## src/rtl/car_park_occupancy_if.sv

```systemverilog
`default_nettype none
// ============================================================================
// Module   : car_park_occupancy_if
// Brief    : Event inputs and occupancy/status outputs of the car park counter.
//            BCD digit signals exist only when OCCUPANCY_BCD_EN is defined.
// Revision : 1.0 - initial release
// ============================================================================
interface car_park_occupancy_if #(
    parameter int CAPACITY = 15
);
    localparam int COUNT_W = $clog2(CAPACITY + 1);

    logic               entered;
    logic               exited;
    logic               clear_err;
    logic [COUNT_W-1:0] count;
    logic               empty;
    logic               full;
    logic               near_full;
    logic [1:0]         status;
    logic               err_ovf;
    logic               err_unf;
`ifdef OCCUPANCY_BCD_EN
    logic [3:0]         bcd_tens;
    logic [3:0]         bcd_ones;
`endif

    // Upstream FSM / test driver side
    modport master (
        output entered,
        output exited,
        output clear_err,
`ifdef OCCUPANCY_BCD_EN
        input  bcd_tens,
        input  bcd_ones,
`endif
        input  count,
        input  empty,
        input  full,
        input  near_full,
        input  status,
        input  err_ovf,
        input  err_unf
    );

    // Occupancy counter side
    modport slave (
        input  entered,
        input  exited,
        input  clear_err,
`ifdef OCCUPANCY_BCD_EN
        output bcd_tens,
        output bcd_ones,
`endif
        output count,
        output empty,
        output full,
        output near_full,
        output status,
        output err_ovf,
        output err_unf
    );
endinterface

`default_nettype wire

```

## src/rtl/car_park_occupancy.sv

```systemverilog
`default_nettype none
// ============================================================================
// Module   : car_park_occupancy
// Brief    : Saturating car park occupancy counter with status FSM and sticky
//            over/underflow capture. Optional macro OCCUPANCY_BCD_EN adds
//            registered decimal digits of the count.
// Revision : 1.0 - initial release
// ============================================================================
module car_park_occupancy #(
    parameter int CAPACITY  = 15,
    parameter int NEAR_FULL = 12
) (
    input  wire logic           clk,
    input  wire logic           reset,
    car_park_occupancy_if.slave bus
);
    localparam int COUNT_W = $clog2(CAPACITY + 1);

    localparam logic [COUNT_W-1:0] c_CAPACITY  = COUNT_W'(CAPACITY);
    localparam logic [COUNT_W-1:0] c_NEAR_FULL = COUNT_W'(NEAR_FULL);
    localparam logic [COUNT_W-1:0] c_ZERO      = '0;
    localparam logic [COUNT_W-1:0] c_ONE       = COUNT_W'(1);

    typedef enum logic [1:0] {
        ST_EMPTY = 2'b00,
        ST_OPEN  = 2'b01,
        ST_FULL  = 2'b10,
        ST_ERROR = 2'b11
    } state_t;

    generate
        if (CAPACITY < 1 || CAPACITY > 255) begin : g_bad_capacity
            $error("car_park_occupancy: CAPACITY must be in 1..255");
        end
        if (NEAR_FULL > CAPACITY) begin : g_bad_near_full
            $error("car_park_occupancy: NEAR_FULL must not exceed CAPACITY");
        end
    endgenerate

    logic               r_entered_q;
    logic               r_exited_q;
    logic [COUNT_W-1:0] r_count;
    state_t             r_state;
    logic               r_err_ovf;
    logic               r_err_unf;

    logic               w_ent_ev;
    logic               w_ext_ev;
    logic               w_ovf;
    logic               w_unf;
    logic               w_clr;
    logic [COUNT_W-1:0] w_count_next;

    assign w_ent_ev = bus.entered & ~r_entered_q;
    assign w_ext_ev = bus.exited  & ~r_exited_q;

    // Simultaneous entry and exit cancel out and can never be a violation
    assign w_ovf = w_ent_ev & ~w_ext_ev & (r_count == c_CAPACITY);
    assign w_unf = w_ext_ev & ~w_ent_ev & (r_count == c_ZERO);
    assign w_clr = bus.clear_err & (r_state == ST_ERROR);

    always_comb begin
        w_count_next = r_count;
        if (w_ent_ev && !w_ext_ev && (r_count != c_CAPACITY)) begin
            w_count_next = r_count + c_ONE;
        end else if (w_ext_ev && !w_ent_ev && (r_count != c_ZERO)) begin
            w_count_next = r_count - c_ONE;
        end
    end

    function automatic state_t f_decode(input logic [COUNT_W-1:0] cnt);
        if (cnt == c_ZERO) begin
            return ST_EMPTY;
        end else if (cnt == c_CAPACITY) begin
            return ST_FULL;
        end
        return ST_OPEN;
    endfunction

    // History registers reset high so a level already present at release is ignored
    always_ff @(posedge clk or posedge reset) begin
        if (reset) begin
            r_entered_q <= 1'b1;
            r_exited_q  <= 1'b1;
            r_count     <= c_ZERO;
            r_state     <= ST_EMPTY;
            r_err_ovf   <= 1'b0;
            r_err_unf   <= 1'b0;
        end else begin
            r_entered_q <= bus.entered;
            r_exited_q  <= bus.exited;
            r_count     <= w_count_next;
            r_err_ovf   <= w_ovf | (r_err_ovf & ~w_clr);
            r_err_unf   <= w_unf | (r_err_unf & ~w_clr);
            if (w_ovf || w_unf) begin
                r_state <= ST_ERROR;
            end else if ((r_state == ST_ERROR) && !bus.clear_err) begin
                r_state <= ST_ERROR;
            end else begin
                r_state <= f_decode(w_count_next);
            end
        end
    end

    assign bus.count     = r_count;
    assign bus.empty     = (r_count == c_ZERO);
    assign bus.full      = (r_count == c_CAPACITY);
    assign bus.near_full = (r_count >= c_NEAR_FULL);
    assign bus.status    = r_state;
    assign bus.err_ovf   = r_err_ovf;
    assign bus.err_unf   = r_err_unf;

`ifdef OCCUPANCY_BCD_EN
    generate
        if (CAPACITY > 99) begin : g_bad_bcd_capacity
            $error("car_park_occupancy: OCCUPANCY_BCD_EN needs CAPACITY <= 99");
        end
    endgenerate

    logic [7:0] w_count_ext;
    logic [3:0] r_bcd_tens;
    logic [3:0] r_bcd_ones;

    assign w_count_ext = 8'(r_count);

    // Digits follow the registered count, so they trail it by one clock
    always_ff @(posedge clk or posedge reset) begin
        if (reset) begin
            r_bcd_tens <= 4'd0;
            r_bcd_ones <= 4'd0;
        end else begin
            r_bcd_tens <= 4'(w_count_ext / 8'd10);
            r_bcd_ones <= 4'(w_count_ext % 8'd10);
        end
    end

    assign bus.bcd_tens = r_bcd_tens;
    assign bus.bcd_ones = r_bcd_ones;
`endif

endmodule

`default_nettype wire
```

## src/flat_wrapper.sv

```systemverilog
// flat-port wrapper written by rule: the top's interface ports become plain ports
module car_park_occupancy_flat 
#(
    parameter int CAPACITY  = 15,
    parameter int NEAR_FULL = 12
)
  (clk, reset, bus_entered, bus_exited, bus_clear_err, bus_count, bus_empty, bus_full, bus_near_full, bus_status, bus_err_ovf, bus_err_unf);
  car_park_occupancy_if #(.CAPACITY(CAPACITY)) bus_i ();
  input  wire logic clk;
  input  wire logic reset;
  input wire logic [$bits(bus_i.entered)-1:0] bus_entered;
  input wire logic [$bits(bus_i.exited)-1:0] bus_exited;
  input wire logic [$bits(bus_i.clear_err)-1:0] bus_clear_err;
  output wire logic [$bits(bus_i.count)-1:0] bus_count;
  output wire logic [$bits(bus_i.empty)-1:0] bus_empty;
  output wire logic [$bits(bus_i.full)-1:0] bus_full;
  output wire logic [$bits(bus_i.near_full)-1:0] bus_near_full;
  output wire logic [$bits(bus_i.status)-1:0] bus_status;
  output wire logic [$bits(bus_i.err_ovf)-1:0] bus_err_ovf;
  output wire logic [$bits(bus_i.err_unf)-1:0] bus_err_unf;
  assign bus_i.entered = bus_entered;
  assign bus_i.exited = bus_exited;
  assign bus_i.clear_err = bus_clear_err;
  assign bus_count = bus_i.count;
  assign bus_empty = bus_i.empty;
  assign bus_full = bus_i.full;
  assign bus_near_full = bus_i.near_full;
  assign bus_status = bus_i.status;
  assign bus_err_ovf = bus_i.err_ovf;
  assign bus_err_unf = bus_i.err_unf;
  car_park_occupancy #(.CAPACITY(CAPACITY), .NEAR_FULL(NEAR_FULL)) u_core (.clk(clk), .reset(reset), .bus(bus_i));
endmodule
```

## config.mk

```make
export PLATFORM = asap7
export DESIGN_NAME = car_park_occupancy_flat
export DESIGN_NICKNAME = d
export VERILOG_FILES = /design/src/rtl/car_park_occupancy_if.sv /design/src/rtl/car_park_occupancy.sv /design/src/flat_wrapper.sv
export SDC_FILE = /design/constraint.sdc
export NUM_CORES = 1
export LEC_CHECK = 0
export BUFFER_PORTS_ARGS = -buffer_cell BUFx2_ASAP7_75t_R
export CAP_MARGIN = 10
export CORE_UTILIZATION = 35
export CORNER = WC
export DETAILED_ROUTE_END_ITERATION = 8
export PLACE_DENSITY = 0.68
export SYNTH_ARGS = -nofsm -noshare
export SYNTH_HDL_FRONTEND = slang
export SYNTH_SLANG_ARGS = --single-unit
```

## constraint.sdc

```tcl
# times in ps, capacitances in fF
create_clock -name clk -period 360 [get_ports clk]
set_input_delay 18 -clock clk [delete_from_list [all_inputs] [get_ports clk]]
set_output_delay 18 -clock clk [all_outputs]
set_load 3 [all_outputs]
```

==> results of run 1 <==
power breakdown:
| group | internal, µW | switching [µW] | total [µW] |
|---|---|---|---|
| clock | 6.64 | 7.44 | 14.1 |
| sequential | 33.3 | 6.46 | 39.8 |
| combinational | 32.5 | 36.9 | 69.5 |
cells in the mapped netlist, types with 2 or more instances:
cell type / n / area, µm²
DFFASRHQNx1_ASAP7_75t_R: 10 / 3.791
INVx1_ASAP7_75t_R: 9 / 0.3937
BUFx6f_ASAP7_75t_R: 5 / 0.7290
AND2x2_ASAP7_75t_R: 4 / 0.3499
NAND2x1_ASAP7_75t_R: 4 / 0.3499
NOR2x1_ASAP7_75t_R: 4 / 0.3499
OR3x1_ASAP7_75t_R: 4 / 0.3499
AND3x1_ASAP7_75t_R: 3 / 0.2624
AO21x1_ASAP7_75t_R: 3 / 0.2624
AO221x1_ASAP7_75t_R: 2 / 0.2916
AO32x1_ASAP7_75t_R: 2 / 0.2333
INVx2_ASAP7_75t_R: 2 / 0.1166
OA21x2_ASAP7_75t_R: 2 / 0.2041
OR2x2_ASAP7_75t_R: 2 / 0.1750
OR4x2_ASAP7_75t_R: 2 / 0.2333
through the flow:
step	total power [µW]	setup slack, ps	hold WS (ps)	instances
CTS	124.2	26.67	1.770	139
global placement	108.5	36.89	29.38	131
finish	123.3	28.12	2.437	139
global route	128.3	17.00	1.284	139
floorplan	99.66	22.43	-0.8567	80
detailed placement	109.3	33.15	29.64	131
repair_timing:
item | CTS | global route
hold buffers | 5 | 0
hold endpoints to repair | 10 | 0
setup buffers | 0 | 0
final timing paths:
path / startpoint / slack (ps) / endpoint
setup / recovery: u_core.bus.count[1] / 28 / bus_full
max in group asynchronous: reset / 271 / u_core.r_entered_q
min in group asynchronous: reset / 17 / u_core.bus.count[3]
hold reg to reg: u_core.bus.err_ovf / 99 / u_core.bus.err_ovf
setup reg to reg: u_core.bus.count[1] / 32 / u_core.bus.status[1]
hold / removal: bus_clear_err / 2 / u_core.bus.err_ovf
cells by family after synthesis:
group / count (synthesis) / synth area share
AND/OR/NAND/NOR: 25 / 0.2390
buffers and inverters: 18 / 0.1461
AO/OA/AOI/OAI: 15 / 0.1826
flip-flops: 10 / 0.3957
XOR/XNOR: 1 / 0.01826
adder cells (fa/ha/maj): 1 / 0.01370
other: 1 / 0.004566
placed cells by master (no fill, tap or decap), types with 2 or more instances in the layout:
cell type                count
AND3x1_ASAP7_75t_R           3
AND2x2_ASAP7_75t_R           4
TIEHIx1_ASAP7_75t_R         10
INVx2_ASAP7_75t_R            2
NAND2x1_ASAP7_75t_R          4
BUFx2_ASAP7_75t_R           26
NOR2x1_ASAP7_75t_R           4
OR2x2_ASAP7_75t_R            2
OR4x2_ASAP7_75t_R            2
AO32x1_ASAP7_75t_R           2
INVx1_ASAP7_75t_R            9
AO21x1_ASAP7_75t_R           3
OR3x1_ASAP7_75t_R            4
OA21x2_ASAP7_75t_R           2
DFFASRHQNx1_ASAP7_75t_R     10
AO221x1_ASAP7_75t_R          2
critical path: cells and delay by family, from the launching register on:
family / cells / cell delay, ps
buffers and inverters: 2 / 50
DFF: 1 / 119
and+or+nand+nor: 1 / 88
flip-flops by register name, indices dropped and copies added (netlist names):
name	count
u_core.bus.err_ovf	1
u_core.bus.status	2
u_core.bus.err_unf	1
u_core.bus.count	4
u_core.r_exited_q	1
u_core.r_entered_q	1
area by class of cell:
class	instances	area, µm²
Clock buffer	3	0.2187
Fill cell	155	14.33
Inverter	12	0.5978
Multi-Input combinational cell	42	4.345
Sequential cell	10	3.791
Tap cell	38	1.108
Tie cell	10	0.4374
Timing Repair Buffer	24	1.764
layer usage:
metal | global-route usage | wire, µm
M2 | 0.07281 | 50
M3 | 0.1030 | 94
M4 | 0.03331 | 19
M5 | 0.01246 | 4
M6 | 0 | 0
M7 | 0 | 0
==> results summary, run 1 <==
The final weighted congestion in routability-driven placement is roughly 0.50. The number of input and output port buffers inserted came out at 15. Walking the worst path, the cells encountered are OR4x2 > INVx4 > BUFx2. For this design the ratio of total power to cell area is 10060 nW/µm². The tool flagged a number of max-cap violations equal to 0. The upper clock frequency limit came out at 3013 MHz. TritonCTS built the clock tree. The worst endpoint required time came out at between 300 and 400 ps.

The summed negative setup slack over all endpoints is 0 ps. The number of top-level pins came out at 16. The number of hold violations in the final report came out at 0.

The number of remaining DRC errors came out at 0. The aggregate global-route resource usage came out at 0.04551. The number of unique standard cell types used by synthesis is 28.

The largest voltage drop on the vdd net is 6.222 mV. The source-to-sink clock delay at the later pin of the worst-skew pair came out at 56 ps. Post-CTS repair changed the size of 0 cells. The chip height came out at around 7.2 µm.

The data arrival time of the worst path came out at 314 ps. The die area came out at around 52 µm². The maximum clock path buffer count is 2. The final layout contains ~110 nets. The root buffer cell chosen for the clock tree is BUFx2_ASAP7_75t_R.

The flop and latch count out of synthesis is 10. The placed instances occupy a cell area of 11.68 µm². The initial utilization of the core area, before any placement, comes to 0.3602. The post-detailed-route via-to-cell ratio is between 5 and 6.

The wire length of the first global-routing pass came out at 285 µm. The number of global-route vias before repair came out at 710. The core region is between 20 and 30 µm². The global-route congestion overflow total is 0. The worst setup path is captured at an output pin. The worst setup path is launched from a flop. The wire-length estimate of the detail-placed layout is ~140 µm. The slowest cell on the critical path is DFFASRHQNx1_ASAP7_75t_R. For this run, the slowest stage of the critical path takes approximately 120 ps.

The share of final-layout standard cells stronger than drive strength 1 is 0.4257. The fraction of synthesis flops using an asynchronous set or reset pin came out at 1.000. The number of nets with antenna violations after routing came out at 0. The final critical path time including I/O delays and setup is approximately 330 ps. The largest fanout on the critical path is 5. The combined area of all synthesized cells is between 9 and 10 µm². In this run the number of H-tree levels came out at 1. The number of warnings reported in the yosys synthesis log is 1.

The DRC violation total after the first TritonRoute iteration is 8. 0 antenna diodes ended up in the layout. The final critical-path share of the clock period is 0.9219. The number of placement rows came out at 19. The wire length per cell after detailed routing is 1.216 µm. The critical path is of the flop to output pin type. The number of CTS-inserted buffers is 3.

The synthesized instance count is 71. The area added between synthesis and finish came out at 28.01%. The aggregate routed wire length came out at 169 µm. Setup violations remaining at the end of the flow were counted as 0. The relative slew slack is 0.5696. The pin count of the biggest net entering global routing is 11. The final route contains ~750 vias. The post-route standard cell area excluding fillers is 12.26 µm². The post-CTS clock slew at the launch and capture registers of the worst setup and hold paths came out at between 20 and 30 ps. The number of slew-limit violations in the final report is 0. The width of the die came out at 7.231 µm.

At the end of the flow the core is filled with cells to 0.4611. The leakage dissipation is 0.1144 µW. The total clock sinks came out at 10. The run finished with clean final reports. Setup repair after global routing left no endpoint under its margin. The path class of the tightest hold or removal check is primary input to flop. Across the routed clock network, the largest skew measured is around 3.3 ps. The pre-antenna-repair detailed-routing pass consisted of 3 iterations. The worst hold path was traced through 3 stages. The mean area per synthesized cell came out at 0.1349 µm².

The sequential fraction of the synthesis area came out at 0.3957. The flip-flop cell with the highest count after synthesis is DFFASRHQNx1_ASAP7_75t_R. The number of cells on the worst reg-to-reg path is 4.

The measured slew at the worst slew-check pin is 137.7 ps.
Power figures use the tool's default switching activity.
==> run 2, diff against run 1 <==
CORE_UTILIZATION = 53   (was 35)
PLACE_DENSITY = 0.9   (was 0.68)
==> results summary, run 2 (synthesis results as in run 1) <==
The area added between synthesis and finish is 28.01%. The final worst clock skew came out at 4.104 ps. The analysis attributes to cell leakage a power of between 0.1 and 0.15 µW. The chip height came out at 6.251 µm. The share of final-layout standard cells stronger than drive strength 1 came out at 0.4369. Setup repair after global routing left no endpoint under its margin. In this run the register-to-register setup slack is between 20 and 25 ps. The number of global-route vias before repair is 720. The number of hold violations in the final report is 0. The flip-flop count of the largest register, all copies and words added came out at 4. The multi-input combinational cells in the finished layout cover a total of approximately 4.3 µm². For this configuration, the core starts out at a cell density of 0.5615. In this run the power spent charging and discharging nets is 53.20 µW. The total clock sinks is 10. Entering global routing, the biggest net connects 11 pins. The post-detailed-route via-to-cell ratio came out at around 5.5. The global-route congestion overflow total is 0. The internal portion of the total power is 79.18 µW. The number of cells upsized or downsized after cts came out at 0.

Based on the critical path, the design can be clocked at up to roughly 3000 MHz. For the pin with the worst max-slew slack, the measured transition is roughly 140 ps. After clock tree synthesis, the clock-pin slew on the worst setup and hold paths is between 30 and 40 ps. The number of maximum-capacitance violations came out at 0.

The worst setup path is launched from a flop. The endpoint identified for the worst register-to-register timing path is u_core.bus.status[0]. The HPWL reported at the end of detailed placement came out at around 140 µm. STA classifies the critical path endpoint as a flop. Headroom to the max-slew limit came out at 0.5630. Dividing the final minimum period by the clock period gives 0.9319.

The register cell area after layout is between 3 and 4 µm². In the global route stage, overall resource usage came out at 0.06424. The aggregate routed wire length is between 150 and 200 µm. In this run the cell area measured after placement is 11.43 µm².

The layout has 94 filler cells. Data on the critical path arrives at its endpoint at ~390 ps. The routed layout has 732 vias. The min-delay analysis places its worst path in the category primary input to asynchronous set/reset pin. The number of slew-limit violations in the final report is 0.

The number of CTS-inserted buffers is 3. The core area is around 17 µm². The final critical path time including I/O delays and setup is about 340 ps. The width of the die is approximately 6.3 µm.

The number of diodes added for antenna fixing is 0. The post-CTS setup-driven buffer insertion count came out at 0. The die covers approximately 39 µm².

Leaving out fill and tap cells, the most frequent cell in the layout is BUFx2_ASAP7_75t_R. The level count of the clock H-tree is 1. The power per unit of standard cell area is between 10000 and 15000 nW/µm². Summing all non-filler instances in the final layout gives an area of ~12 µm². In this design, the stage delay of the slowest critical-path cell is around 110 ps. The first global-routing pass estimated between 200 and 300 µm of wire.

The wire length per cell after detailed routing is between 1 and 1.5 µm. After routing, the total negative slack on setup checks comes to 0 ps. The combinational share of power is 0.532. The clock reaches the later pin of the worst-skew pair after 58 ps.

After detailed routing, the number of remaining DRC violations is 0. The final-report setup violation count is 0. The pre-antenna-repair detailed-routing pass consisted of 3 iterations. The number of nets with antenna violations after routing came out at 0.

The DRC violation total after the first TritonRoute iteration came out at 19. Of the total power, the share spent switching nets is 0.4015. The largest fanout on the critical path is 8. The run finished with clean final reports.

In the detailed route, the total length drawn on M4 is 19 µm. In the final design database the tool counted about 110 nets. The fraction of power consumed by sequential logic came out at 0.295.

The number of input and output port buffers inserted is 15. The tree is rooted in a BUFx2_ASAP7_75t_R. The worst setup path is of the flop to flop kind. The detailed-routed wire length on M3 is approximately 85 µm. The start of the worst register-to-register path is u_core.bus.count[0].

TritonCTS built the clock tree. The slowest stage of the critical path is the DFFASRHQNx1_ASAP7_75t_R cell. For the worst setup path, the data required time is ~410 ps.

The worst-case IR drop observed on VDD is between 3 and 4 mV. The signal on the critical path passes through BUFx2 > INVx2 > OA21x2 > OR5x1 > AO21x2. The congestion estimate from routability-driven global placement came to around 0.5. The library cells used most frequently in the layout, excluding fill and tap cells, are BUFx2_ASAP7_75t_R, DFFASRHQNx1_ASAP7_75t_R, TIEHIx1_ASAP7_75t_R. The number of cells on the worst reg-to-reg path is 5. The M2 routed wirelength after detailed routing came out at approximately 54 µm. In this run the deepest clock path goes through 2 buffers. The part of the power in the clock network is 0.172. The number of top-level pins is 16. The number of placement rows is 15.
## run 2: routing by layer
metal  GRT usage  vias up  share of wire
M6             0        0              0
M3        0.1220       41           0.50
M7             0        -              0
M2        0.1276      387           0.32
M1             -      289              -
M4       0.03013       15           0.11
M5       0.03800        0          0.070
## run 2: what timing repair did
item	4_1_cts	5_1_grt
setup endpoints to repair	0	0
hold buffers	6	0
hold endpoints to repair	12	0
## run 2: power groups by stage
stage / combinational [µW] / sequential (µW) / clock, µW
2_1_floorplan: 62.3 / 37.4 / 0
3_3_place_gp: 68.4 / 39.5 / 0
3_5_place_dp: 69.3 / 39.8 / 0
4_1_cts: 70.4 / 39.2 / 23.0
5_1_grt: 73.5 / 39.8 / 24.3
6_report: 70.5 / 39.1 / 22.8
## run 2: metrics by stage
stage / total power [µW] / utilization / std cells / setup WS [ps] / hold slack (ps)
after detailed placement: 109.1 / 0.6701 / 123 / 26.70 / 29.59
final: 132.5 / 0.7188 / 133 / 24.50 / 13.26
after floorplan: 99.66 / - / 80 / 22.43 / -0.8567
after CTS: 132.6 / 0.7188 / 133 / 24.14 / 13.24
after global placement: 107.9 / 0.6701 / 123 / 31.89 / 28.75
after global routing: 137.6 / 0.7188 / 133 / 14.79 / 9.176
## run 2: cell type report
class	instances	share of cell area
clock buffer	4	0.03210
inverter	12	0.04875
multi-input combinational	42	0.3543
sequential	10	0.3092
tap	30	0.07134
tie	10	0.03567
timing repair buffer	25	0.1486
## run 2: critical path: cells and delay by family, from the launching register on
kind / cells / cell delay (ps)
AO/OA/AOI/OAI: 2 / 68
buffers and inverters: 2 / 82
flip-flops: 1 / 109
AND/OR/NAND/NOR: 1 / 71
## run 2: how the worst max path moves through the flow
stage | from | end
finish | u_core.bus.count[0] | u_core.bus.status[0]
detailed placement | u_core.bus.count[0] | u_core.bus.count[2]
CTS | u_core.bus.count[0] | u_core.bus.status[0]
global route | u_core.bus.count[0] | u_core.bus.count[2]
global placement | u_core.bus.count[0] | u_core.bus.count[2]
floorplan | u_core.bus.count[0] | u_core.bus.status[1]
==> run 3, diff against run 2 <==
REMOVE_ABC_BUFFERS = 1   (was default)
==> results summary, run 3 (synthesis results as in run 1) <==
The count of vias placed by the detailed router is 722. The power per unit of standard cell area is ~11000 nW/µm². The final reports fail on negative hold slack. Of all nets on the critical path, the largest fanout is 6. The total clock sinks came out at 10. The kind of start point of the critical path is a flop. For this run, the number of standard cells in the final layout without fillers is roughly 130.

The chip height is around 6.3 µm. The final critical-path share of the clock period came out at 0.9559. The number of top-level pins came out at 16.

The final standard cell utilization of the core is 0.7239. After detailed routing, the average wire length per cell comes to 1.313 µm. The die area came out at between 30 and 40 µm². Counting tap cells, the placed design contains a total of 125 instances. The number of hold violations in the final report is 2. The relative slew slack came out at 0.5524. The flow ran to the end, but the final reports show violations. The die is 6.251 µm wide. In the detailed route, the total length drawn on M3 is ~90 µm. In the global route stage, overall resource usage came out at 0.06491. The number of remaining DRC errors came out at 0. For the pin with the worst max-slew slack, the measured transition is 143.2 ps.

The number of diodes added for antenna fixing is 0. Setup repair after global routing left no endpoint under its margin. Entering global routing, the biggest net connects 11 pins.

The register with the most flip-flops in the layout has 4 of them. The worst endpoint required time is 342 ps. For this design the static power due to leakage is 0.1198 µW.

The cell sitting at the root of the clock tree is a BUFx2_ASAP7_75t_R. For this configuration, the core starts out at a cell density of 0.5615. The global-route congestion overflow total came out at 0.

The source-to-sink clock delay at the later pin of the worst-skew pair came out at slightly below 60 ps. The HPWL reported at the end of detailed placement came out at ~140 µm. The post-detailed-route via-to-cell ratio came out at 5.388.

Hold timing on the final database bottoms out at a slack of -0.3958 ps. The setup path with the least slack is of type flop to output pin. The share of final-layout standard cells stronger than drive strength 1 is 0.4423. The library cell used most frequently in the layout, excluding fill and tap cells, is BUFx2_ASAP7_75t_R. The number of nets in the finished design is 110. The number of global-route vias before repair is ~760. The M2 routed wirelength after detailed routing is 58 µm. The number of placement rows is 15.

The area added between synthesis and finish came out at 28.92%. The aggregate routed wire length came out at around 180 µm. The final critical path time including I/O delays and setup is 344.1 ps.

The signal on the critical path passes through OR4x2 > INVx4 > BUFx2. After detailed routing, the M4 layer carries approximately 13 µm of wire. The upper clock frequency limit came out at ~2900 MHz. The DRC violation total after the first TritonRoute iteration came out at 9. The post-CTS clock slew at the launch and capture registers of the worst setup and hold paths came out at 32 ps.

The level count of the clock H-tree came out at 1. The core area is about 17 µm². The CTS tree is done. The largest voltage drop on the vdd net is between 3 and 4 mV. The number of nets with antenna violations after routing came out at 0. The first global-routing pass estimated approximately 300 µm of wire. The maximum clock path buffer count is 2. The number of slew-limit violations in the final report was 0. In this run the post-CTS setup repair buffer count came out at 0. The data arrival time of the worst path is ~330 ps. The worst hold path belongs to the class primary input to flop. The final weighted congestion in routability-driven placement came out at between 0.5 and 0.6. The final-report setup violation count is 0. The category of the worst setup path capture point is an output pin. The slowest stage of the critical path belongs to the cell DFFASRHQNx1_ASAP7_75t_R. The length of the first detailed-routing pass in iterations came out at 3.

Max-cap violations in this run came to 0. The library cells used most frequently in the layout, excluding fill and tap cells, are BUFx2_ASAP7_75t_R, DFFASRHQNx1_ASAP7_75t_R, TIEHIx1_ASAP7_75t_R. The number of cells upsized or downsized after cts is 0. The final worst clock skew came out at around 4.7 ps. Clock tree synthesis inserted a total of 3 buffers. Input and output buffers added on the ports amount to 15. For this run, the slowest stage of the critical path takes 125 ps.
-- run 3: cell count changes in the layout (fill, tap and decap cells not counted), sizes merged --
cell	before	now
BUF	29	30
-- run 3: layout make-up --
type / count / area (µm²)
fillers: 99 / 4.709
multi-input cells: 42 / 4.345
flip-flops and latches: 10 / 3.791
repair buffers: 26 / 1.910
well taps: 30 / 0.8748
inverters: 12 / 0.5978
tie cells: 10 / 0.4374
clock buffers: 4 / 0.3937
-- run 3: worst max-delay path, delay by kind of cell, from the launching register on --
family / cells / cell delay (ps)
buffers and inverters: 2 / 51
DFF: 1 / 125
and+or+nand+nor: 1 / 90
-- run 3: layer usage --
metal	vias up	GRT usage	part of all wire
M1	290	-	-
M2	378	0.1262	0.33
M3	40	0.1317	0.52
M4	14	0.02202	0.074
M5	0	0.03919	0.068
M6	0	0	0
M7	-	0	0
-- run 3: worst paths after layout --
path | start | endpoint | slack [ps] | depth (start not counted)
worst max-delay path | u_core.bus.count[1] | bus_full | 16 | 3
worst min-delay path | bus_clear_err | u_core.bus.err_ovf | -0.4 | 3
worst max register to register | u_core.bus.count[1] | u_core.bus.status[1] | 28 | 4
worst min register to register | u_core.bus.err_ovf | u_core.bus.err_ovf | 101 | 2
max in group asynchronous | reset | u_core.r_entered_q | 271 | 3
min in group asynchronous | reset | u_core.bus.count[3] | 13 | 3
-- run 3: stage by stage --
step | area (µm²) | hold slack (ps) | setup WS (ps) | TNS, ps | total power, µW
finish | 12.35 | -0.3958 | 15.89 | 0 | 135.3
floorplan | 9.171 | -0.8567 | -13.47 | -22.88 | 91.15
global route | 12.35 | 0.5563 | 10.63 | 0 | 139.7
CTS | 12.35 | 0.09591 | 17.66 | 0 | 135.2
global placement | 11.59 | 29.38 | 34.02 | 0 | 110.2
detailed placement | 11.59 | 29.61 | 32.00 | 0 | 112.0
-- run 3: what timing repair did --
action | CTS | global route
hold endpoints to repair | 10 | 0
endpoints found under the setup margin | 0 | 0
hold buffers | 5 | 0
-- run 3: where the power goes --
| group | leakage (µW) | internal, µW | switching [µW] |
|---|---|---|---|
| logic | 0.0879 | 34.2 | 38.1 |
| clock network | 0.00613 | 13.9 | 9.08 |
| registers | 0.0257 | 33.2 | 6.71 |
